==> src/rtl/pixel_intensity_mapper_if.sv <==
// rtl/pixel_intensity_mapper_if.sv - valid/ready pixel stream bundle for pixel_intensity_mapper
interface pixel_intensity_mapper_if #(
  parameter int PIX_W = 8
) ();
  logic             valid;
  logic             ready;
  logic [PIX_W-1:0] data;

  modport master (output valid, output data, input ready);
  modport slave  (input valid, input data, output ready);
endinterface

==> src/rtl/pixel_intensity_mapper.sv <==
// rtl/pixel_intensity_mapper.sv - streaming grey-scale point mapper with saturation and frame counting
// Optional PIXMAP_SATCNT_EN adds the per-frame clipped-pixel counter sat_count.
module pixel_intensity_mapper #(
  parameter int PIX_W  = 8,
  parameter int CNT_W  = 24,
  parameter int FRAC_W = 4
) (
  input  logic                  clock,
  input  logic                  reset,
  input  logic                  start,
  input  logic [1:0]            cfg_mode,
  input  logic [7:0]            cfg_gain,
  input  logic [PIX_W-1:0]      cfg_offset,
  input  logic [CNT_W-1:0]      cfg_pixels,
  pixel_intensity_mapper_if.slave  s_pix,
  pixel_intensity_mapper_if.master m_pix,
  output logic                  busy,
  output logic                  frame_done
`ifdef PIXMAP_SATCNT_EN
  ,
  output logic [CNT_W-1:0]      sat_count
`endif
);

  localparam int L_W = $clog2(PIX_W + 1);
  localparam int X_W = (2 * L_W > PIX_W) ? 2 * L_W : PIX_W;
  localparam int P_W = X_W + 8;
  localparam int Y_W = P_W + 1;
  localparam logic [PIX_W-1:0] PMAX = '1;

  typedef enum logic {IDLE, RUN} state_t;
  state_t state;

  logic [1:0]       mode_r;
  logic [7:0]       gain_r;
  logic [PIX_W-1:0] offset_r;
  logic [CNT_W-1:0] pixels_r;
  logic [CNT_W-1:0] in_cnt;
  logic [CNT_W-1:0] out_cnt;

  logic             v1;
  logic [X_W-1:0]   x1;
  logic [PIX_W-1:0] raw1;

  logic             en;
  logic             s_hs;
  logic             m_hs;
  logic [CNT_W-1:0] out_next;

  // Ceiling log2, with 0 and 1 both mapping to 0.
  function automatic logic [L_W-1:0] ceil_log2(input logic [PIX_W-1:0] v);
    logic [L_W-1:0] l;
    l = '0;
    for (int i = 0; i < PIX_W; i++) begin
      if ({1'b0, v} > ({{PIX_W{1'b0}}, 1'b1} << i))
        l = L_W'(i + 1);
    end
    return l;
  endfunction

  assign en          = !m_pix.valid || m_pix.ready;
  assign s_pix.ready = busy && en && (in_cnt < pixels_r);
  assign s_hs        = s_pix.valid && s_pix.ready;
  assign m_hs        = m_pix.valid && m_pix.ready;
  assign out_next    = out_cnt + CNT_W'(1);

  logic [X_W-1:0] lx;
  logic [X_W-1:0] x_in;
  always_comb begin
    lx   = X_W'(ceil_log2(s_pix.data));
    x_in = (mode_r == 2'b01) ? lx * lx : X_W'(s_pix.data);
  end

  // Stage 2 keeps full precision up to the final clip.
  logic [P_W-1:0]   prod;
  logic [Y_W-1:0]   y;
  logic             sat;
  logic [PIX_W-1:0] y_clip;
  always_comb begin
    prod = P_W'(x1) * P_W'(gain_r);
    case (mode_r)
      2'b10:   y = Y_W'(PMAX - raw1);
      2'b11:   y = Y_W'(raw1);
      default: y = {1'b0, prod >> FRAC_W} + Y_W'(offset_r);
    endcase
    sat    = y > Y_W'(PMAX);
    y_clip = sat ? PMAX : y[PIX_W-1:0];
  end

`ifdef PIXMAP_SATCNT_EN
  logic m_sat;
`endif

  always_ff @(posedge clock) begin
    if (reset) begin
      state       <= IDLE;
      busy        <= 1'b0;
      frame_done  <= 1'b0;
      mode_r      <= '0;
      gain_r      <= '0;
      offset_r    <= '0;
      pixels_r    <= '0;
      in_cnt      <= '0;
      out_cnt     <= '0;
      v1          <= 1'b0;
      x1          <= '0;
      raw1        <= '0;
      m_pix.valid <= 1'b0;
      m_pix.data  <= '0;
`ifdef PIXMAP_SATCNT_EN
      m_sat       <= 1'b0;
      sat_count   <= '0;
`endif
    end else begin
      frame_done <= 1'b0;
      if (en) begin
        v1          <= s_hs;
        x1          <= x_in;
        raw1        <= s_pix.data;
        m_pix.valid <= v1;
        m_pix.data  <= y_clip;
`ifdef PIXMAP_SATCNT_EN
        m_sat       <= sat;
`endif
      end
      if (s_hs)
        in_cnt <= in_cnt + CNT_W'(1);
      case (state)
        IDLE: begin
          if (start) begin
            mode_r   <= cfg_mode;
            gain_r   <= cfg_gain;
            offset_r <= cfg_offset;
            pixels_r <= cfg_pixels;
            in_cnt   <= '0;
            out_cnt  <= '0;
`ifdef PIXMAP_SATCNT_EN
            sat_count <= '0;
`endif
            if (cfg_pixels == '0) begin
              frame_done <= 1'b1;
            end else begin
              state <= RUN;
              busy  <= 1'b1;
            end
          end
        end
        RUN: begin
          if (m_hs) begin
            out_cnt <= out_next;
`ifdef PIXMAP_SATCNT_EN
            if (m_sat)
              sat_count <= sat_count + CNT_W'(1);
`endif
            if (out_next == pixels_r) begin
              frame_done <= 1'b1;
              busy       <= 1'b0;
              state      <= IDLE;
            end
          end
        end
        default: state <= IDLE;
      endcase
    end
  end

endmodule
==> src/flat_wrapper.sv <==
// flat-port wrapper written by rule: the top's interface ports become plain ports
module pixel_intensity_mapper_flat 
#(
  parameter int PIX_W  = 8,
  parameter int CNT_W  = 24,
  parameter int FRAC_W = 4
)
  (clock, reset, start, cfg_mode, cfg_gain, cfg_offset, cfg_pixels, busy, frame_done, s_pix_valid, s_pix_data, s_pix_ready, m_pix_valid, m_pix_data, m_pix_ready);
  pixel_intensity_mapper_if #(.PIX_W(PIX_W)) s_pix_i ();
  pixel_intensity_mapper_if #(.PIX_W(PIX_W)) m_pix_i ();
  input  logic clock;
  input  logic reset;
  input  logic start;
  input  logic [1:0] cfg_mode;
  input  logic [7:0] cfg_gain;
  input  logic [PIX_W-1:0] cfg_offset;
  input  logic [CNT_W-1:0] cfg_pixels;
  output logic busy;
  output logic frame_done;
  input wire logic [$bits(s_pix_i.valid)-1:0] s_pix_valid;
  input wire logic [$bits(s_pix_i.data)-1:0] s_pix_data;
  output wire logic [$bits(s_pix_i.ready)-1:0] s_pix_ready;
  output wire logic [$bits(m_pix_i.valid)-1:0] m_pix_valid;
  output wire logic [$bits(m_pix_i.data)-1:0] m_pix_data;
  input wire logic [$bits(m_pix_i.ready)-1:0] m_pix_ready;
  assign s_pix_i.valid = s_pix_valid;
  assign s_pix_i.data = s_pix_data;
  assign s_pix_ready = s_pix_i.ready;
  assign m_pix_valid = m_pix_i.valid;
  assign m_pix_data = m_pix_i.data;
  assign m_pix_i.ready = m_pix_ready;
  pixel_intensity_mapper #(.PIX_W(PIX_W), .CNT_W(CNT_W), .FRAC_W(FRAC_W)) u_core (.clock(clock), .reset(reset), .start(start), .cfg_mode(cfg_mode), .cfg_gain(cfg_gain), .cfg_offset(cfg_offset), .cfg_pixels(cfg_pixels), .s_pix(s_pix_i), .m_pix(m_pix_i), .busy(busy), .frame_done(frame_done));
endmodule
==> config.mk <==
export PLATFORM = asap7
export DESIGN_NAME = pixel_intensity_mapper_flat
export DESIGN_NICKNAME = d
export VERILOG_FILES = /design/src/rtl/pixel_intensity_mapper_if.sv /design/src/rtl/pixel_intensity_mapper.sv /design/src/flat_wrapper.sv
export SDC_FILE = /design/constraint.sdc
export NUM_CORES = 1
export LEC_CHECK = 0
export ABC_AREA = 1
export BUFFER_PORTS_ARGS = -buffer_cell BUFx2_ASAP7_75t_R
export CORE_MARGIN = 0.5
export CORE_UTILIZATION = 65
export CORNER = WC
export CTS_BUF_LIST = BUFx4_ASAP7_75t_R BUFx8_ASAP7_75t_R
export DETAILED_ROUTE_END_ITERATION = 10
export GPL_ROUTABILITY_DRIVEN = 0
export PLACE_DENSITY = 0.92
export REMOVE_ABC_BUFFERS = 1
export SLEW_MARGIN = 0
export SYNTH_ARGS = -nofsm -noshare
export SYNTH_HDL_FRONTEND = slang
export SYNTH_SLANG_ARGS = --single-unit
==> constraint.sdc <==
# times in ps, capacitances in fF
create_clock -name clock -period 2370 [get_ports clock]
set_input_delay 237 -clock clock [delete_from_list [all_inputs] [get_ports clock]]
set_output_delay 237 -clock clock [all_outputs]
set_load 2 [all_outputs]
==> asap7_excerpts/config.mk <==
# Excerpt of asap7/config.mk
# A value set with ?= is a default, which the design's own settings replace.
export DONT_USE_CELLS          = *x1p*_ASAP7* *xp*_ASAP7*
export DONT_USE_CELLS          += SDF* ICG*
export PLACE_DENSITY ?= 0.60
export MIN_ROUTING_LAYER       ?= M2
export MIN_CLK_ROUTING_LAYER   ?= M4
export MAX_ROUTING_LAYER       ?= M7
==> asap7_excerpts/tech.lef <==
# Excerpt of asap7/lef/asap7_tech_1x_201209.lef
LAYER M2
  TYPE ROUTING ;
  DIRECTION HORIZONTAL ;
  WIDTH 0.018 ;
  PITCH 0.045 0.036 ;
END M2
LAYER M3
  TYPE ROUTING ;
  DIRECTION VERTICAL ;
  PITCH 0.036 ;
  WIDTH 0.018 ;
END M3
LAYER M4
  TYPE ROUTING ;
  DIRECTION HORIZONTAL ;
  PITCH 0.048 ;
  WIDTH 0.024 ;
END M4
LAYER M5
  TYPE ROUTING ;
  DIRECTION VERTICAL ;
  PITCH 0.048 ;
  WIDTH 0.024 ;
END M5
LAYER M6
  TYPE ROUTING ;
  DIRECTION HORIZONTAL ;
  PITCH 0.064 ;
  WIDTH 0.032 ;
END M6
LAYER M7
  TYPE ROUTING ;
  DIRECTION VERTICAL ;
  PITCH 0.064 ;
  WIDTH 0.032 ;
  TYPE ROUTING ;
  DIRECTION VERTICAL ;
END M7
# Excerpt of asap7/lef/asap7sc7p5t_28_R_1x_220121a.lef
SITE asap7sc7p5t
  CLASS CORE ;
  SIZE 0.054 BY 0.270 ;
END asap7sc7p5t
==> asap7_excerpts/setRC.tcl <==
# Excerpt of asap7/setRC.tcl
# kohm/um and fF/um, for estimates until the routed wires are extracted.
set_layer_rc -layer M2 -resistance 4.62311E-02 -capacitance 1.84542E-01
set_layer_rc -layer M3 -resistance 3.63251E-02 -capacitance 1.53955E-01
set_layer_rc -layer M4 -resistance 2.03083E-02 -capacitance 1.89434E-01
set_layer_rc -layer M5 -resistance 1.93005E-02 -capacitance 1.71593E-01
set_layer_rc -layer M6 -resistance 1.18619E-02 -capacitance 1.76146E-01
set_layer_rc -layer M7 -resistance 1.25311E-02 -capacitance 1.47030E-01
set_wire_rc -signal -resistance 3.23151E-02 -capacitance 1.73323E-01
set_wire_rc -clock -resistance 5.13971E-02 -capacitance 1.44549E-01
==> asap7_excerpts/cells.lib <==
/* Excerpt of the cell library that the flow read, with its values unchanged. Cells: for some kinds
   of gate, the type with the most instances after synthesis (run 1). It also covers part of the
   worst setup path after layout (run 1). Delay tables are given for some arcs of that path. Of an
   arc's conditions, only those that set its delay on the path are kept. Units and nominal
   conditions, the same in each file, are given once. Everything else is left out. */
/* asap7/lib/NLDM/asap7sc7p5t_INVBUF_RVT_SS_nldm_220122.lib.gz */
library (asap7sc7p5t_INVBUF_RVT_SS_nldm_211120) {
  delay_model : table_lookup;
  capacitive_load_unit (1,ff);
  leakage_power_unit : "1pW";
  time_unit : "1ps";
  voltage_unit : "1V";
  input_threshold_pct_fall : 50;
  input_threshold_pct_rise : 50;
  nom_temperature : 100;
  nom_voltage : 0.63;
  output_threshold_pct_fall : 50;
  output_threshold_pct_rise : 50;
  slew_lower_threshold_pct_fall : 10;
  slew_lower_threshold_pct_rise : 10;
  slew_upper_threshold_pct_fall : 90;
  slew_upper_threshold_pct_rise : 90;
  operating_conditions (PVT_0P63V_100C) {
    process : 1;
    temperature : 100;
    voltage : 0.63;
  }
  cell (INVx1_ASAP7_75t_R) {
    area : 0.04374;
    leakage_power () {
      value : 707.158;
    }
    pin (Y) {
      direction : output;
      function : "!A";
    }
    pin (A) {
      direction : input;
      capacitance : 0.578766;
    }
  }
}
/* asap7/lib/NLDM/asap7sc7p5t_OA_RVT_SS_nldm_211120.lib.gz */
library (asap7sc7p5t_OA_RVT_SS_nldm_211120) {
  lu_table_template (delay_template_7x7_x1) {
    variable_1 : input_net_transition;
    variable_2 : total_output_net_capacitance;
  }
  cell (OA21x2_ASAP7_75t_R) {
    area : 0.10206;
    leakage_power () {
      value : 2495.68;
    }
    pin (Y) {
      direction : output;
      function : "(A1 * B) + (A2 * B)";
      timing () {
        related_pin : "B";
        timing_sense : positive_unate;
        timing_type : combinational;
        when : "(A1 * !A2)";
        cell_rise (delay_template_7x7_x1) {
          index_1 ("5, 10, 20, 40, 80, 160, 320");
          index_2 ("1.44, 2.88, 5.76, 11.52, 23.04, 46.08, 92.16");
          values ( \
            "31.3748, 37.1879, 47.3201, 66.2706, 103.404, 177.302, 324.842", \
            "32.7354, 38.5181, 48.6489, 67.6206, 104.745, 178.646, 326.18", \
            "35.238, 41.0318, 51.1656, 70.1338, 107.277, 181.18, 328.713", \
            "40.1875, 45.9779, 56.11, 75.0625, 112.223, 186.125, 333.661", \
            "48.4416, 54.4008, 64.7197, 83.7389, 120.904, 194.813, 342.381", \
            "60.4605, 66.692, 77.1917, 96.3661, 133.995, 207.638, 355.171", \
            "77.876, 84.6309, 95.6108, 115.022, 152.373, 226.569, 374.313" \
          );
        }
      }
    }
    pin (A1) {
      direction : input;
      capacitance : 0.513005;
    }
    pin (A2) {
      direction : input;
      capacitance : 0.542924;
    }
    pin (B) {
      direction : input;
      capacitance : 0.531608;
    }
  }
}
/* asap7/lib/NLDM/asap7sc7p5t_SEQ_RVT_SS_nldm_220123.lib */
library (asap7sc7p5t_SEQ_RVT_SS_nldm_220123) {
  lu_table_template (delay_template_7x7) {
    variable_1 : input_net_transition;
    variable_2 : total_output_net_capacitance;
  }
  cell (DFFHQNx1_ASAP7_75t_R) {
    area : 0.2916;
    leakage_power () {
      value : 3148.24;
    }
    pin (QN) {
      direction : output;
      function : "IQN";
      timing () {
        related_pin : "CLK";
        timing_sense : non_unate;
        timing_type : rising_edge;
        cell_rise (delay_template_7x7) {
          index_1 ("5, 10, 20, 40, 80, 160, 320");
          index_2 ("0.72, 1.44, 2.88, 5.76, 11.52, 23.04, 46.08");
          values ( \
            "68.8935, 76.5347, 89.0468, 110.158, 148.157, 222.098, 369.315", \
            "70.7005, 78.3365, 90.8545, 111.962, 149.964, 223.905, 371.122", \
            "74.3807, 82.0118, 94.5251, 115.641, 153.635, 227.579, 374.803", \
            "81.1795, 88.81, 101.323, 122.435, 160.434, 234.392, 381.591", \
            "91.51, 99.1698, 111.686, 132.8, 170.79, 244.732, 391.961", \
            "106.218, 113.873, 126.389, 147.51, 185.513, 259.439, 406.666", \
            "126.752, 134.408, 146.944, 168.06, 206.058, 280.033, 427.459" \
          );
        }
      }
    }
    pin (CLK) {
      direction : input;
      capacitance : 0.446638;
    }
    pin (D) {
      direction : input;
      capacitance : 0.524726;
    }
    ff (IQN,IQNN) {
      clocked_on : "CLK";
      next_state : "!D";
    }
  }
}
/* asap7/lib/NLDM/asap7sc7p5t_SIMPLE_RVT_SS_nldm_211120.lib.gz */
library (asap7sc7p5t_SIMPLE_RVT_SS_nldm_211120) {
  lu_table_template (delay_template_7x7_x1) {
    variable_1 : input_net_transition;
    variable_2 : total_output_net_capacitance;
  }
  cell (AND2x2_ASAP7_75t_R) {
    area : 0.08748;
    pin (Y) {
      direction : output;
      function : "(A * B)";
      timing () {
        related_pin : "A";
        timing_sense : positive_unate;
        timing_type : combinational;
        cell_fall (delay_template_7x7_x1) {
          index_1 ("5, 10, 20, 40, 80, 160, 320");
          index_2 ("1.44, 2.88, 5.76, 11.52, 23.04, 46.08, 92.16");
          values ( \
            "29.7527, 34.4868, 42.5076, 57.0719, 85.2622, 141.189, 252.828", \
            "31.3607, 36.1011, 44.1189, 58.6922, 86.8876, 142.822, 254.451", \
            "34.9035, 39.6551, 47.6741, 62.2518, 90.4581, 146.419, 258.05", \
            "42.3114, 47.0452, 55.0957, 69.66, 97.8873, 153.835, 265.47", \
            "54.4402, 59.4088, 67.629, 82.23, 110.448, 166.352, 277.993", \
            "70.7507, 76.2048, 84.874, 99.809, 128.063, 183.918, 295.538", \
            "92.7815, 98.9218, 108.398, 123.932, 152.463, 208.434, 320.044" \
          );
        }
      }
    }
    pin (A) {
      direction : input;
      capacitance : 0.447496;
    }
    pin (B) {
      direction : input;
      capacitance : 0.490388;
    }
  }
  cell (NOR2x1_ASAP7_75t_R) {
    area : 0.08748;
    leakage_power () {
      value : 1352.53;
    }
    pin (Y) {
      direction : output;
      function : "(!A * !B)";
    }
    pin (A) {
      direction : input;
      capacitance : 0.940205;
    }
    pin (B) {
      direction : input;
      capacitance : 0.955654;
    }
  }
}
**Cells and area after synthesis (run 1), for the excerpt's cell types**

Cells by type:

| cell type | number | total area (um^2) |
|---|---|---|
| INVx1 | 198 | 8.661 |
| NOR2x1 | 143 | 12.510 |
| DFFHQNx1 | 119 | 34.700 |
| OA21x2 | 97 | 9.900 |
| AND2x2 | 63 | 5.511 |
| other types (35) | 532 | 66.339 |
| total | 1152 | 137.621 |

**Worst setup path after layout (run 1), arc by arc**

Loads are pin plus wire capacitance. Wire resistance can move a delay away from a plain table lookup.

- Path type: register to register
- Clock arrival at the launching flip-flop: 116.6 ps

Arc by arc:

| cell type | pins | edge in and out | input wire delay (ps) | slew at the input (ps) | load (fF) | arc delay (ps) | arrival at the output (ps) |
|---|---|---|---|---|---|---|---|
| DFFHQNx1 | CLK to QN | rise to rise | 0.0 | 25.5 | 9.98 | 144.8 | 261.4 |
| NOR2x1 | B to Y | rise to fall | 1.2 | 161.2 | 1.56 | 49.8 | 312.5 |
| AND2x2 | A to Y | fall to fall | 0.1 | 51.6 | 1.93 | 47.4 | 360.1 |
| FAx1 | B to SN | fall to fall | 0.1 | 18.8 | 2.31 | 109.2 | 469.4 |
| XOR2x2 | B to Y | fall to rise | 0.3 | 114.6 | 1.57 | 76.4 | 546.0 |
| FAx1 | CI to SN | rise to rise | 0.1 | 23.2 | 0.76 | 57.0 | 603.2 |
| INVx1 | A to Y | rise to fall | 0.1 | 58.1 | 1.98 | 31.1 | 634.4 |
| FAx1 | B to CON | fall to rise | 0.1 | 34.3 | 0.70 | 39.3 | 673.8 |
| INVx1 | A to Y | rise to fall | 0.0 | 55.2 | 1.47 | 27.0 | 700.8 |
| FAx1 | CI to CON | fall to rise | 0.1 | 28.3 | 0.62 | 33.3 | 734.2 |
| INVx1 | A to Y | rise to fall | 0.0 | 53.6 | 2.58 | 34.0 | 768.1 |
| FAx1 | CI to CON | fall to rise | 0.1 | 38.3 | 1.80 | 51.7 | 820.0 |
| INVx1 | A to Y | rise to fall | 0.1 | 82.7 | 0.86 | 26.1 | 846.1 |
| AO21x1 | A1 to Y | fall to fall | 0.1 | 27.6 | 0.78 | 36.6 | 882.8 |
| MAJx2 | A to Y | fall to fall | 0.1 | 16.3 | 2.03 | 44.4 | 927.3 |
| AO221x1 | B2 to Y | fall to fall | 0.3 | 22.4 | 1.07 | 48.9 | 976.4 |
| OA21x2 | B to Y | fall to fall | 0.1 | 22.6 | 2.05 | 33.1 | 1009.7 |
| XOR2x2 | A to Y | fall to rise | 0.2 | 21.2 | 1.55 | 53.3 | 1063.2 |
| OR2x2 | B to Y | rise to rise | 0.0 | 20.5 | 1.64 | 31.8 | 1095.0 |
| OA21x2 | B to Y | rise to rise | 0.1 | 19.2 | 0.69 | 32.0 | 1127.1 |
| AND2x2 | B to Y | rise to rise | 0.1 | 15.4 | 1.06 | 29.8 | 1157.0 |
| OAI21x1 | A2 to Y | rise to fall | 0.1 | 15.6 | 2.81 | 22.9 | 1180.0 |
| AND2x2 | B to Y | fall to fall | 0.5 | 62.0 | 5.08 | 57.9 | 1238.3 |
| AOI21x1 | A2 to Y | fall to rise | 0.4 | 36.6 | 0.72 | 22.1 | 1260.8 |

- Arrival time: 1260.9 ps
- Required time: 2464.5 ps
- Setup slack: 1203.6 ps

==> results of run 1 <==
-- metal layers --
layer | track usage (%) | part of all wire, %
M2 | 27.8 | 34
M4 | 2.85 | 9.3
M5 | 2.35 | 1.8
M7 | 0 | 0
M3 | 28.6 | 55
M6 | 0 | 0
-- kinds of logic (layout without fill, tap and decap cells) --
kind of cell,count (synthesis),after routing
XOR/XNOR,75,75
AO/OA/AOI/OAI,269,269
buffers and inverters,264,301
adder cells (fa/ha/maj),44,44
AND/OR/NAND/NOR,381,381
flip-flops,119,119
-- power by group through the flow --
stage          combinational, mW  sequential, mW  clock, mW
2_1_floorplan             0.0302          0.0558          0
3_3_place_gp              0.0348          0.0563          0
3_5_place_dp              0.0353          0.0564          0
4_1_cts                   0.0355          0.0548     0.0430
5_1_grt                   0.0371          0.0551     0.0447
6_report                  0.0354          0.0548     0.0430
-- worst max-delay path, cell delays in order (launching register included) --
cell and delay [ps]:
DFFHQNx1_ASAP7_75t_R 145, NOR2x1_ASAP7_75t_R 50, AND2x2_ASAP7_75t_R 47, FAx1_ASAP7_75t_R 109
XOR2x2_ASAP7_75t_R 76, FAx1_ASAP7_75t_R 57, INVx1_ASAP7_75t_R 31, FAx1_ASAP7_75t_R 39
INVx1_ASAP7_75t_R 27, FAx1_ASAP7_75t_R 33, INVx1_ASAP7_75t_R 34, FAx1_ASAP7_75t_R 52
INVx1_ASAP7_75t_R 26, AO21x1_ASAP7_75t_R 37, MAJx2_ASAP7_75t_R 44, AO221x1_ASAP7_75t_R 49
OA21x2_ASAP7_75t_R 33, XOR2x2_ASAP7_75t_R 53, OR2x2_ASAP7_75t_R 32, OA21x2_ASAP7_75t_R 32
AND2x2_ASAP7_75t_R 30, OAI21x1_ASAP7_75t_R 23, AND2x2_ASAP7_75t_R 58, AOI21x1_ASAP7_75t_R 22
-- layout by cell type, fill, tap and decap left out, drive strengths merged, types with 4 or more instances in the layout --
master,count
XNOR2,16
NAND2,77
AOI22,5
NOR3,17
INV,210
AO21,50
AND2,63
FA,37
NOR2,147
AND5,6
AO32,17
AO22,16
OA21,97
XOR2,59
AND3,25
AND4,4
OAI21,29
OR3,10
AOI211,5
NAND3,23
MAJ,7
BUF,88
DFFHQN,119
OA211,16
AOI21,32
-- state kept, by name, indices dropped and copies added (netlist names), 2 cells and up --
| register | flops |
|---|---|
| u_core.in_cnt | 24 |
| u_core.m_pix.data | 8 |
| u_core.pixels_r | 24 |
| u_core.gain_r | 8 |
| u_core.mode_r | 2 |
| u_core.out_cnt | 24 |
| u_core.x1 | 8 |
| u_core.offset_r | 8 |
| u_core.raw1 | 8 |
-- worst max-delay path by stage --
stage                                   endpoint  cells after the start                           from
3_3_place_gp   u_core.m_pix.data[0]$_SDFFE_PP0P_                     23  u_core.gain_r[3]$_SDFFE_PP0P_
2_1_floorplan  u_core.m_pix.data[0]$_SDFFE_PP0P_                     23  u_core.gain_r[3]$_SDFFE_PP0P_
3_5_place_dp   u_core.m_pix.data[7]$_SDFFE_PP0P_                     23  u_core.gain_r[3]$_SDFFE_PP0P_
5_1_grt        u_core.m_pix.data[3]$_SDFFE_PP0P_                     23  u_core.gain_r[3]$_SDFFE_PP0P_
6_report       u_core.m_pix.data[7]$_SDFFE_PP0P_                     23  u_core.gain_r[3]$_SDFFE_PP0P_
4_1_cts        u_core.m_pix.data[7]$_SDFFE_PP0P_                     23  u_core.gain_r[3]$_SDFFE_PP0P_
-- final cells by class --
type | count | area [um^2]
clock inverter | 13 | 1.79
multi-input combinational | 769 | 89.3
inverter | 200 | 8.84
tap | 106 | 3.09
clock buffer | 18 | 3.08
timing repair buffer | 70 | 5.10
sequential | 119 | 34.7
fill | 957 | 61.2
-- through the flow --
step | hold WS (ps) | instances | instance area, um^2
detailed placement | 89.0 | 1264 | 141
global placement | 86.6 | 1264 | 141
CTS | 90.0 | 1295 | 146
finish | 89.2 | 1295 | 146
global route | 94.1 | 1295 | 146
floorplan | 82.9 | 1088 | 133
==> reports/qor.log, run 1 <==
INFO  job            max_cap_viol_count=0
INFO  clock_network  cts.repair.resized=0
INFO  yosys          mappedNetlistArea=138um^2
INFO  yosys          syn_inst=1152
INFO  routing        drt_iter0_drc=131
INFO  floorplanning  floorplan.die.height=15.6um
INFO  power          seq_power_share=41.1%
INFO  timing         timing.final.crit_share=49.2%
INFO  final_layout   area.growth.synth_to_final=5.99%
INFO  hold_path      hold_path_class=register to register
INFO  power          comb_power_share=26.6%
INFO  yosys          synth_warnings=1
INFO  timing         setup_viol=0
INFO  floorplanning  chipWidth=15.6um
INFO  power          p_switching=0.0420mW
INFO  setup_path     crit_path_max_fanout=9
INFO  placement      place_worst_setup_slack=1231ps
INFO  timing         layout_min_cycle_time=1166ps
INFO  timing         worst_pin_slew=266ps
INFO  routing        route.antenna.remaining_nets=0
INFO  yosys          synth_compound_area_share=21.3%
INFO  hold_path      hp-start=u_core.in_cnt[23]$_SDFF_PP0_
INFO  timing         rsz0062_at_grt=false
INFO  floorplanning  core_region_area=207um^2
INFO  global_routing grt_first_pass_wirelength=4.06mm
INFO  routing        m2_wire_length=839um
INFO  power          power.share.clock=32.3%
INFO  setup_path     worst_ep_arrival_time=1261ps
INFO  floorplanning  row_count=53
INFO  hold_path      timing.hold.worst_path_depth=1
INFO  routing        routed_wirelength=2.45mm
INFO  yosys          synth_comb_area_leader=simple AND/OR/NAND/NOR gates
INFO  power          max-vdd-ir-drop=453uV
INFO  power          int_power=0.0895mW
INFO  clock_network  tritoncts_clock_tree=built
INFO  power          total_power=0.133mW
INFO  global_routing maximum_number_of_pins_on_one_net_before_global_route_repair=46
INFO  clock_network  cts_sinks=119
INFO  clock_network  clk_root_buffer_cell=BUFx4_ASAP7_75t_R
INFO  clock_network  cts_hold_repair.buffers=0
INFO  timing         timing.setup.tns=0ps
INFO  global_routing globalRoute.totalOverflow=0
INFO  setup_path     setup.reg_to_reg.worst_slack=1204ps
INFO  yosys          yosys.area.top_type_share=25.2%
INFO  clock_network  clockBufferDepth=2
INFO  yosys          yosys-top-cells-area=DFFHQNx1_ASAP7_75t_R (25%), NOR2x1_ASAP7_75t_R (9.1%), OA21x2_ASAP7_75t_R (7.2%), XOR2x2_ASAP7_75t_R (6.9%), INVx1_ASAP7_75t_R (6.3%)
INFO  clock_network  cts_inserted_buffers=17
INFO  yosys          synth_xor_area_share=8.74%
INFO  timing         maxClockFrequency=857MHz
INFO  routing        avgViaCountPerCell=7.13
INFO  yosys          synth-seq-area-share=25.2%
INFO  floorplanning  num_io_pins=67
INFO  routing        route.vias.total=9230
INFO  timing         final_critical_path_setup_slack=1204ps
INFO  power          netSwitchingFraction=31.5%
INFO  setup_path     rr_endpoint=u_core.m_pix.data[7]$_SDFFE_PP0P_
INFO  setup_path     launching_point_of_the_worst_reg2reg_path=u_core.gain_r[3]$_SDFFE_PP0P_
INFO  yosys          yosysTopAreaCell=DFFHQNx1_ASAP7_75t_R
INFO  placement      place.detailed.hpwl=1.89mm
INFO  timing         number_of_max_slew_violations_in_the_final_report=0
INFO  yosys          synth.avg_cell_area=0.119um^2
INFO  floorplanning  design.die.area=242um^2
INFO  power          leakage_dissipation=1710nW
INFO  global_routing groute.usage.overall=12.8%
INFO  setup_path     setup.worst_path.start_class=register
INFO  timing         worst_case_clock_skew=9.74ps
INFO  yosys          synth_fa_ha_area_share=6.16%
INFO  floorplanning  starting_density_of_the_core=66.5%
INFO  hold_path      worst_hold_path.endpoint=u_core.in_cnt[23]$_SDFF_PP0_
INFO  routing        detail_route.first_pass.iterations=4
INFO  timing         max_slew_margin=17.0%
INFO  setup_path     worstSetupEndpointType=register
INFO  final_layout   final_core_util=70.4%
INFO  clock_network  clock_slew_at_reported_path_ffs=25ps
INFO  clock_network  postCtsSetupBuffers=0
INFO  routing        route.m3.wl=1.34mm
INFO  final_layout   drive_gt1_share=33.2%
INFO  yosys          synth_most_common_cell=INVx1_ASAP7_75t_R
INFO  global_routing first_global_vias=8971
INFO  routing        wl_m4=227um
INFO  yosys          yosys-top-cells-count=INVx1_ASAP7_75t_R (198), NOR2x1_ASAP7_75t_R (143), DFFHQNx1_ASAP7_75t_R (119)
INFO  yosys          ys_async_sr_fraction=0%
INFO  clock_network  cts_htree_levels=4
INFO  yosys          yosys_most_used_dff=DFFHQNx1_ASAP7_75t_R
INFO  status         run_status=complete, no violations
INFO  final_layout   design.final.nets=1269
INFO  clock_network  clk_latency=119ps
INFO  final_layout   num_antenna_cells=0
INFO  power          total_power_divided_by_cell_area=914nW/um^2
INFO  yosys          ys_seq_elements=119
INFO  setup_path     worstPathRequired=2465ps
INFO  setup_path     timing.reg2reg.worst_path_depth=23
INFO  yosys          yosysUniqueCellTypes=40
INFO  placement      placement.io_buffers=66
INFO  setup_path     setup.worst_path.class=register to register
INFO  timing         hold_violations=0
INFO  routing        avgRoutedWirePerCell=1.89um
INFO  yosys          simple_gate_fraction_of_synth_area=28.7%
INFO  routing        drc=0
Power figures use the tool's default switching activity.
==> run 2, diff against run 1 <==
CORE_UTILIZATION = 63   (was 65)
PLACE_DENSITY = 0.9   (was 0.92)
clock period = 1190 ps   (was 2370 ps; I/O delays follow)
==> reports/qor.log, run 2 (synthesized netlist as in run 1, its figures left out) <==
INFO  status         run_status=complete, no violations
INFO  timing         maxClockFrequency=894MHz [+4.3%]
INFO  power          int_power=0.181mW [+100%]
INFO  routing        drc=0 [unchanged]
INFO  power          power.share.clock=32.9% [+0.6 points]
INFO  global_routing grt_first_pass_wirelength=4.10mm [+1.1%]
INFO  power          p_switching=0.0845mW [+100%]
INFO  final_layout   most-common-layout-cells=INVx1_ASAP7_75t_R (196), NOR2x1_ASAP7_75t_R (143), DFFHQNx1_ASAP7_75t_R (119)
INFO  power          netSwitchingFraction=31.6% [+0.056 points]
INFO  timing         number_of_max_slew_violations_in_the_final_report=0 [unchanged]
INFO  clock_network  clk_latency=118ps [about the same]
INFO  floorplanning  chipWidth=15.8um [+1.5%]
INFO  floorplanning  core_region_area=214um^2 [+3.4%]
INFO  timing         rsz0062_at_grt=false
INFO  routing        route.vias.total=9310 [+0.87%]
INFO  clock_network  postCtsSetupBuffers=0 [unchanged]
INFO  power          total_power_divided_by_cell_area=1820nW/um^2 [+99%]
INFO  timing         timing.setup.tns=0ps [unchanged]
INFO  global_routing groute.usage.overall=12.7% [-0.078 points]
INFO  routing        route.antenna.remaining_nets=0 [unchanged]
INFO  setup_path     worstPathRequired=1282ps [-1182 ps]
INFO  timing         max_slew_margin=13.2% [-3.8 points]
INFO  placement      postPlaceCellArea=142um^2 [+0.71%]
INFO  routing        avgViaCountPerCell=7.10 [-0.36%]
INFO  clock_network  cts_inserted_buffers=17 [unchanged]
INFO  routing        routed_wirelength=2.49mm [+1.3%]
INFO  floorplanning  num_io_pins=67 [unchanged]
INFO  clock_network  clock_slew_at_reported_path_ffs=26ps [about the same]
INFO  clock_network  clockBufferDepth=2 [unchanged]
INFO  setup_path     setup.worst_path.class=register to register
INFO  setup_path     worstSetupEndpointType=register
INFO  power          comb_power_share=27.0% [+0.4 points]
INFO  final_layout   drive_gt1_share=34.0% [+0.78 points]
INFO  floorplanning  row_count=54 [+1.9%]
INFO  timing         hold_violations=0 [unchanged]
INFO  global_routing maximum_number_of_pins_on_one_net_before_global_route_repair=52 [+13%]
INFO  power          leakage_dissipation=1720nW [+0.98%]
INFO  timing         setup_viol=0 [unchanged]
INFO  clock_network  cts_htree_levels=4 [unchanged]
INFO  job            max_cap_viol_count=0 [unchanged]
INFO  hold_path      hold_path_class=input port to register
INFO  global_routing first_global_vias=9132 [+1.8%]
INFO  floorplanning  design.die.area=249um^2 [+3.0%]
INFO  final_layout   design.final.nets=1282 [+1.0%]
INFO  final_layout   reg_top3=u_core.in_cnt x24, u_core.out_cnt x24, u_core.pixels_r x24
INFO  clock_network  cts_sinks=119 [unchanged]
INFO  final_layout   fin_area=147um^2 [+0.67%]
INFO  timing         worst_pin_slew=278ps [+12.3 ps]
INFO  clock_network  clk_root_buffer_cell=BUFx4_ASAP7_75t_R
INFO  setup_path     crit_path_max_fanout=5 [-4]
INFO  final_layout   layout.cells.most_common=INVx1_ASAP7_75t_R
INFO  clock_network  cts_hold_repair.buffers=0 [unchanged]
INFO  global_routing globalRoute.totalOverflow=0 [unchanged]
INFO  clock_network  tritoncts_clock_tree=built
INFO  power          max-vdd-ir-drop=1080uV [+140%]
INFO  setup_path     setup.worst_path.start_class=register
INFO  final_layout   num_antenna_cells=0 [unchanged]
INFO  routing        drt_iter0_drc=135 [+3.1%]
INFO  placement      placement.io_buffers=66 [unchanged]
INFO  routing        detail_route.first_pass.iterations=3 [-1]
INFO  setup_path     worst_ep_arrival_time=1211ps [-50 ps]
INFO  final_layout   area.growth.synth_to_final=6.70%
INFO  timing         timing.final.crit_share=94.0% [+45 points]
INFO  timing         layout_min_cycle_time=1118ps [-47.9 ps]
INFO  floorplanning  starting_density_of_the_core=64.3% [-2.2 points]
INFO  floorplanning  floorplan.die.height=15.8um [+1.5%]
INFO  routing        avgRoutedWirePerCell=1.90um [about the same]
INFO  clock_network  cts.repair.resized=0 [unchanged]
INFO  final_layout   filler_cell_count=988 [+3.2%]
INFO  timing         worst_case_clock_skew=7.99ps [-1.75 ps]
INFO  power          seq_power_share=40.1% [-1.0 points]
INFO  placement      place.detailed.hpwl=1.90mm [+0.48%]
## run 2: cell count changes in the layout (fill, tap and decap cells not counted), sizes merged
| cell | delta |
|---|---|
| BUF | +14 |
| CKINVDC | -1 |
| INV | +1 |
## run 2: power groups by stage
stage               sequential (mW)  clock, mW  combinational, mW
finish                        0.107     0.0879             0.0723
detailed placement            0.110          0             0.0716
global route                  0.108     0.0915             0.0756
CTS                           0.107     0.0881             0.0723
global placement              0.110          0             0.0706
floorplan                     0.111          0             0.0590
## run 2: stage by stage
step | instances | total power, mW | setup WS [ps] | hold WS, ps | utilization [%]
2_1_floorplan | 1088 | 0.170 | 123 | 82.9 | -
3_3_place_gp | 1279 | 0.181 | 113 | 85.6 | 66.3
3_5_place_dp | 1279 | 0.182 | 92.3 | 89.6 | 66.3
4_1_cts | 1311 | 0.268 | 77.1 | 34.8 | 68.6
5_1_grt | 1311 | 0.275 | 29.4 | 27.7 | 68.6
6_report | 1311 | 0.267 | 71.6 | 36.4 | 68.6
## run 2: worst max-delay path, stage by stage, from the launching register on
cell	delay [ps]
DFFHQNx1_ASAP7_75t_R	112
BUFx2_ASAP7_75t_R	61
NOR2x1_ASAP7_75t_R	27
FAx1_ASAP7_75t_R	109
XOR2x2_ASAP7_75t_R	71
FAx1_ASAP7_75t_R	53
INVx1_ASAP7_75t_R	29
FAx1_ASAP7_75t_R	38
INVx1_ASAP7_75t_R	28
FAx1_ASAP7_75t_R	34
INVx1_ASAP7_75t_R	35
FAx1_ASAP7_75t_R	57
INVx1_ASAP7_75t_R	23
AO21x1_ASAP7_75t_R	35
MAJx2_ASAP7_75t_R	44
AO221x1_ASAP7_75t_R	49
OA21x2_ASAP7_75t_R	34
XOR2x2_ASAP7_75t_R	54
OR2x2_ASAP7_75t_R	32
OA21x2_ASAP7_75t_R	31
AND2x2_ASAP7_75t_R	29
OAI21x1_ASAP7_75t_R	24
AND2x2_ASAP7_75t_R	59
AOI21x1_ASAP7_75t_R	22
## run 2: area by class of cell
class | count | area, um^2 | area share (%)
Inverter | 200 | 8.84 | 6.02
Sequential cell | 119 | 34.7 | 23.6
Tap cell | 108 | 3.15 | 2.14
Clock buffer | 19 | 3.25 | 2.21
Clock inverter | 13 | 1.59 | 1.08
Timing Repair Buffer | 83 | 6.05 | 4.12
Multi-Input combinational cell | 769 | 89.3 | 60.8
## run 2: final timing paths
path | slack (ps) | endpoint | cells after the start | start
max reg2reg | 72 | u_core.m_pix.data[0]$_SDFFE_PP0P_ | 23 | u_core.gain_r[2]$_SDFFE_PP0P_
min reg2reg | 90 | u_core.in_cnt[17]$_SDFF_PP0_ | 1 | u_core.in_cnt[17]$_SDFF_PP0_
max | 72 | u_core.m_pix.data[0]$_SDFFE_PP0P_ | 23 | u_core.gain_r[2]$_SDFFE_PP0P_
min | 36 | u_core.offset_r[5]$_SDFFE_PP0P_ | 2 | cfg_offset[5]
## run 2: metal layers
metal  part of all wire [%]  global-route usage [%]  vias to the layer above  wire [um]
M7                        0                       0                        -          0
M6                        0                       0                        0          0
M5                      1.7                    2.00                        0         43
M4                      8.9                    2.77                       59        222
M3                       56                    29.6                      501       1390
M2                       33                    26.6                     5089        827
M1                        -                       -                     3661          -
==> run 3, diff against run 2 <==
CELL_PAD_IN_SITES_DETAIL_PLACEMENT = 0   (was unset)
CELL_PAD_IN_SITES_GLOBAL_PLACEMENT = 2   (was unset)
CORE_UTILIZATION = 41   (was 63)
==> reports/qor.log, run 3 (synthesized netlist as in run 1, its figures left out) <==
INFO  status         run_status=complete, no violations
INFO  global_routing first_global_vias=8657 [-5.2%]
INFO  power          total_power=0.265mW [-1.0%]
INFO  setup_path     slowest_delay=121ps [+10 ps]
INFO  floorplanning  row_count=67 [+24%]
INFO  routing        route.antenna.remaining_nets=0 [unchanged]
INFO  setup_path     timing.critical_path.mode_cell=FAx1_ASAP7_75t_R
INFO  timing         final_critical_path_setup_slack=78.5ps [+6.97 ps]
INFO  timing         number_of_max_slew_violations_in_the_final_report=0 [unchanged]
INFO  final_layout   layout.cells.most_common=INVx1_ASAP7_75t_R
INFO  routing        avgViaCountPerCell=6.86 [-3.3%]
INFO  floorplanning  floorplan.die.height=19.3um [+22%]
INFO  power          leakage_dissipation=1720nW [-0.19%]
INFO  routing        drt_iter0_drc=244 [+81%]
INFO  timing         timing.setup.tns=0ps [unchanged]
INFO  timing         setup_viol=0 [unchanged]
INFO  floorplanning  starting_density_of_the_core=41.7% [-23 points]
INFO  timing         worst_pin_slew=276ps [-1.89 ps]
INFO  placement      placement.io_buffers=66 [unchanged]
INFO  setup_path     worstSetupEndpointType=register
INFO  global_routing maximum_number_of_pins_on_one_net_before_global_route_repair=52 [unchanged]
INFO  final_layout   reg_top3=u_core.in_cnt x24, u_core.out_cnt x24, u_core.pixels_r x24
INFO  routing        detail_route.first_pass.iterations=4 [+1]
INFO  floorplanning  core_region_area=330um^2 [+54%]
INFO  setup_path     cp_top_family=adder cells
INFO  clock_network  cts_htree_levels=4 [unchanged]
INFO  routing        route.vias.total=9178 [-1.4%]
INFO  final_layout   area.growth.synth_to_final=6.96%
INFO  final_layout   final_core_util=44.6% [-24 points]
INFO  setup_path     crit_path_max_fanout=5 [unchanged]
INFO  global_routing globalRoute.totalOverflow=0 [unchanged]
INFO  routing        wl_m4=150um [-32%]
INFO  clock_network  cts_sinks=119 [unchanged]
INFO  setup_path     cell_chain_of_the_critical_path=BUFx2 -> NOR2x1 -> FAx1 -> XOR2x2 -> FAx1 -> INVx1 -> FAx1 -> INVx1 -> FAx1 -> INVx1 -> FAx1 -> INVx1 -> AO21x1 -> MAJx2 -> AO221x1 -> OA21x2 -> XOR2x2 -> OR2x2 -> OA21x2 -> AND2x2 -> OAI21x1 -> AND2x2 -> AOI21x1
INFO  power          total_power_divided_by_cell_area=1800nW/um^2 [-1.3%]
INFO  global_routing grt_first_pass_wirelength=4.22mm [+2.9%]
INFO  placement      postPlaceCellArea=143um^2 [+0.53%]
INFO  timing         layout_min_cycle_time=1111ps [-6.97 ps]
INFO  hold_path      hold_path_class=input port to register
INFO  clock_network  cts_hold_repair.buffers=0 [unchanged]
INFO  final_layout   most-common-layout-cells=INVx1_ASAP7_75t_R (196), NOR2x1_ASAP7_75t_R (143), DFFHQNx1_ASAP7_75t_R (119)
INFO  floorplanning  design.die.area=373um^2 [+50%]
INFO  final_layout   num_antenna_cells=0 [unchanged]
INFO  timing         worst_case_clock_skew=8.14ps [+0.154 ps]
INFO  setup_path     worstPathRequired=1282ps [about the same]
INFO  routing        avgRoutedWirePerCell=1.97um [+3.8%]
INFO  timing         timing.final.crit_share=93.4% [-0.59 points]
INFO  clock_network  tritoncts_clock_tree=built
INFO  setup_path     timing.critical_path.slowest_stage_cell=FAx1_ASAP7_75t_R
INFO  final_layout   drive_gt1_share=34.0% [unchanged]
INFO  clock_network  clk_root_buffer_cell=BUFx4_ASAP7_75t_R
INFO  clock_network  clockBufferDepth=2 [unchanged]
INFO  placement      place.detailed.hpwl=2.07mm [+8.7%]
INFO  routing        m2_wire_length=1.10mm [+33%]
INFO  timing         hold_violations=0 [unchanged]
INFO  final_layout   fin_area=147um^2 [+0.25%]
INFO  setup_path     path_buf_inv=5 [unchanged]
INFO  routing        drc=0 [unchanged]
INFO  routing        routed_wirelength=2.63mm [+5.8%]
INFO  setup_path     setup.worst_path.start_class=register
INFO  timing         maxClockFrequency=900MHz [+0.63%]
INFO  timing         max_slew_margin=13.7% [+0.59 points]
INFO  clock_network  clk_latency=117ps [about the same]
INFO  timing         rsz0062_at_grt=false
INFO  clock_network  clock_slew_at_reported_path_ffs=27ps [about the same]
INFO  setup_path     worst_ep_arrival_time=1204ps [-7 ps]
INFO  placement      place_worst_setup_slack=97.2ps [+4.84 ps]
INFO  clock_network  cts_inserted_buffers=17 [unchanged]
INFO  job            max_cap_viol_count=0 [unchanged]
INFO  clock_network  cts.repair.resized=0 [unchanged]
INFO  global_routing groute.usage.overall=8.96% [-3.7 points]
INFO  clock_network  postCtsSetupBuffers=0 [unchanged]
INFO  floorplanning  chipWidth=19.3um [+22%]
INFO  power          max-vdd-ir-drop=791uV [-26%]
INFO  setup_path     setup.worst_path.class=register to register
INFO  floorplanning  num_io_pins=67 [unchanged]
INFO  routing        route.m3.wl=1.34mm [-4.0%]
INFO  final_layout   design.final.nets=1282 [unchanged]
==> run 3: cell types whose count changed in the layout (fill, tap and decap cells not counted), sizes merged <==
cell	before	now
INV	211	213
BUF	102	101
CKINVDC	2	1
==> run 3: routing by layer <==
metal | up-vias | GRT usage (%) | share of wire [%]
M7 | - | 0 | 0
M6 | 0 | 0 | 0
M5 | 0 | 1.89 | 1.7
M3 | 323 | 18.7 | 51
M2 | 5143 | 21.0 | 42
M4 | 53 | 1.72 | 5.7
M1 | 3659 | - | -
==> run 3: where the power goes <==
part / internal [mW] / switching [mW] / total, mW / leakage (nW)
clock: 0.0428 / 0.0425 / 0.0854 / 76.0
combinational: 0.0348 / 0.0357 / 0.0719 / 1320
sequential: 0.101 / 0.00648 / 0.107 / 321
==> run 3: area by class of cell <==
cell class,count,area (um^2)
Tap cell,134,3.91
Sequential cell,119,34.7
Timing Repair Buffer,83,6.05
Inverter,200,8.84
Clock inverter,14,1.44
Clock buffer,18,3.00
Multi-Input combinational cell,769,89.3
Fill cell,1701,183
==> run 3: stage by stage <==
stage / hold WS (ps) / cells
finish: 37.5 / 1337
global placement: 86.6 / 1305
detailed placement: 85.9 / 1305
CTS: 32.6 / 1337
global route: 25.5 / 1337
floorplan: 82.9 / 1088
==> run 3: path summary, 6_finish.rpt <==
check                               startpoint                           endpoint  slack (ps)  depth (start not counted)
setup reg to reg     u_core.x1[1]$_SDFFE_PP0P_  u_core.m_pix.data[4]$_SDFFE_PP0P_          79                         23
hold reg to reg   u_core.in_cnt[17]$_SDFF_PP0_       u_core.in_cnt[17]$_SDFF_PP0_          87                          1
hold / removal                     cfg_gain[5]      u_core.gain_r[5]$_SDFFE_PP0P_          37                          2
setup / recovery     u_core.x1[1]$_SDFFE_PP0P_  u_core.m_pix.data[4]$_SDFFE_PP0P_          79                         23
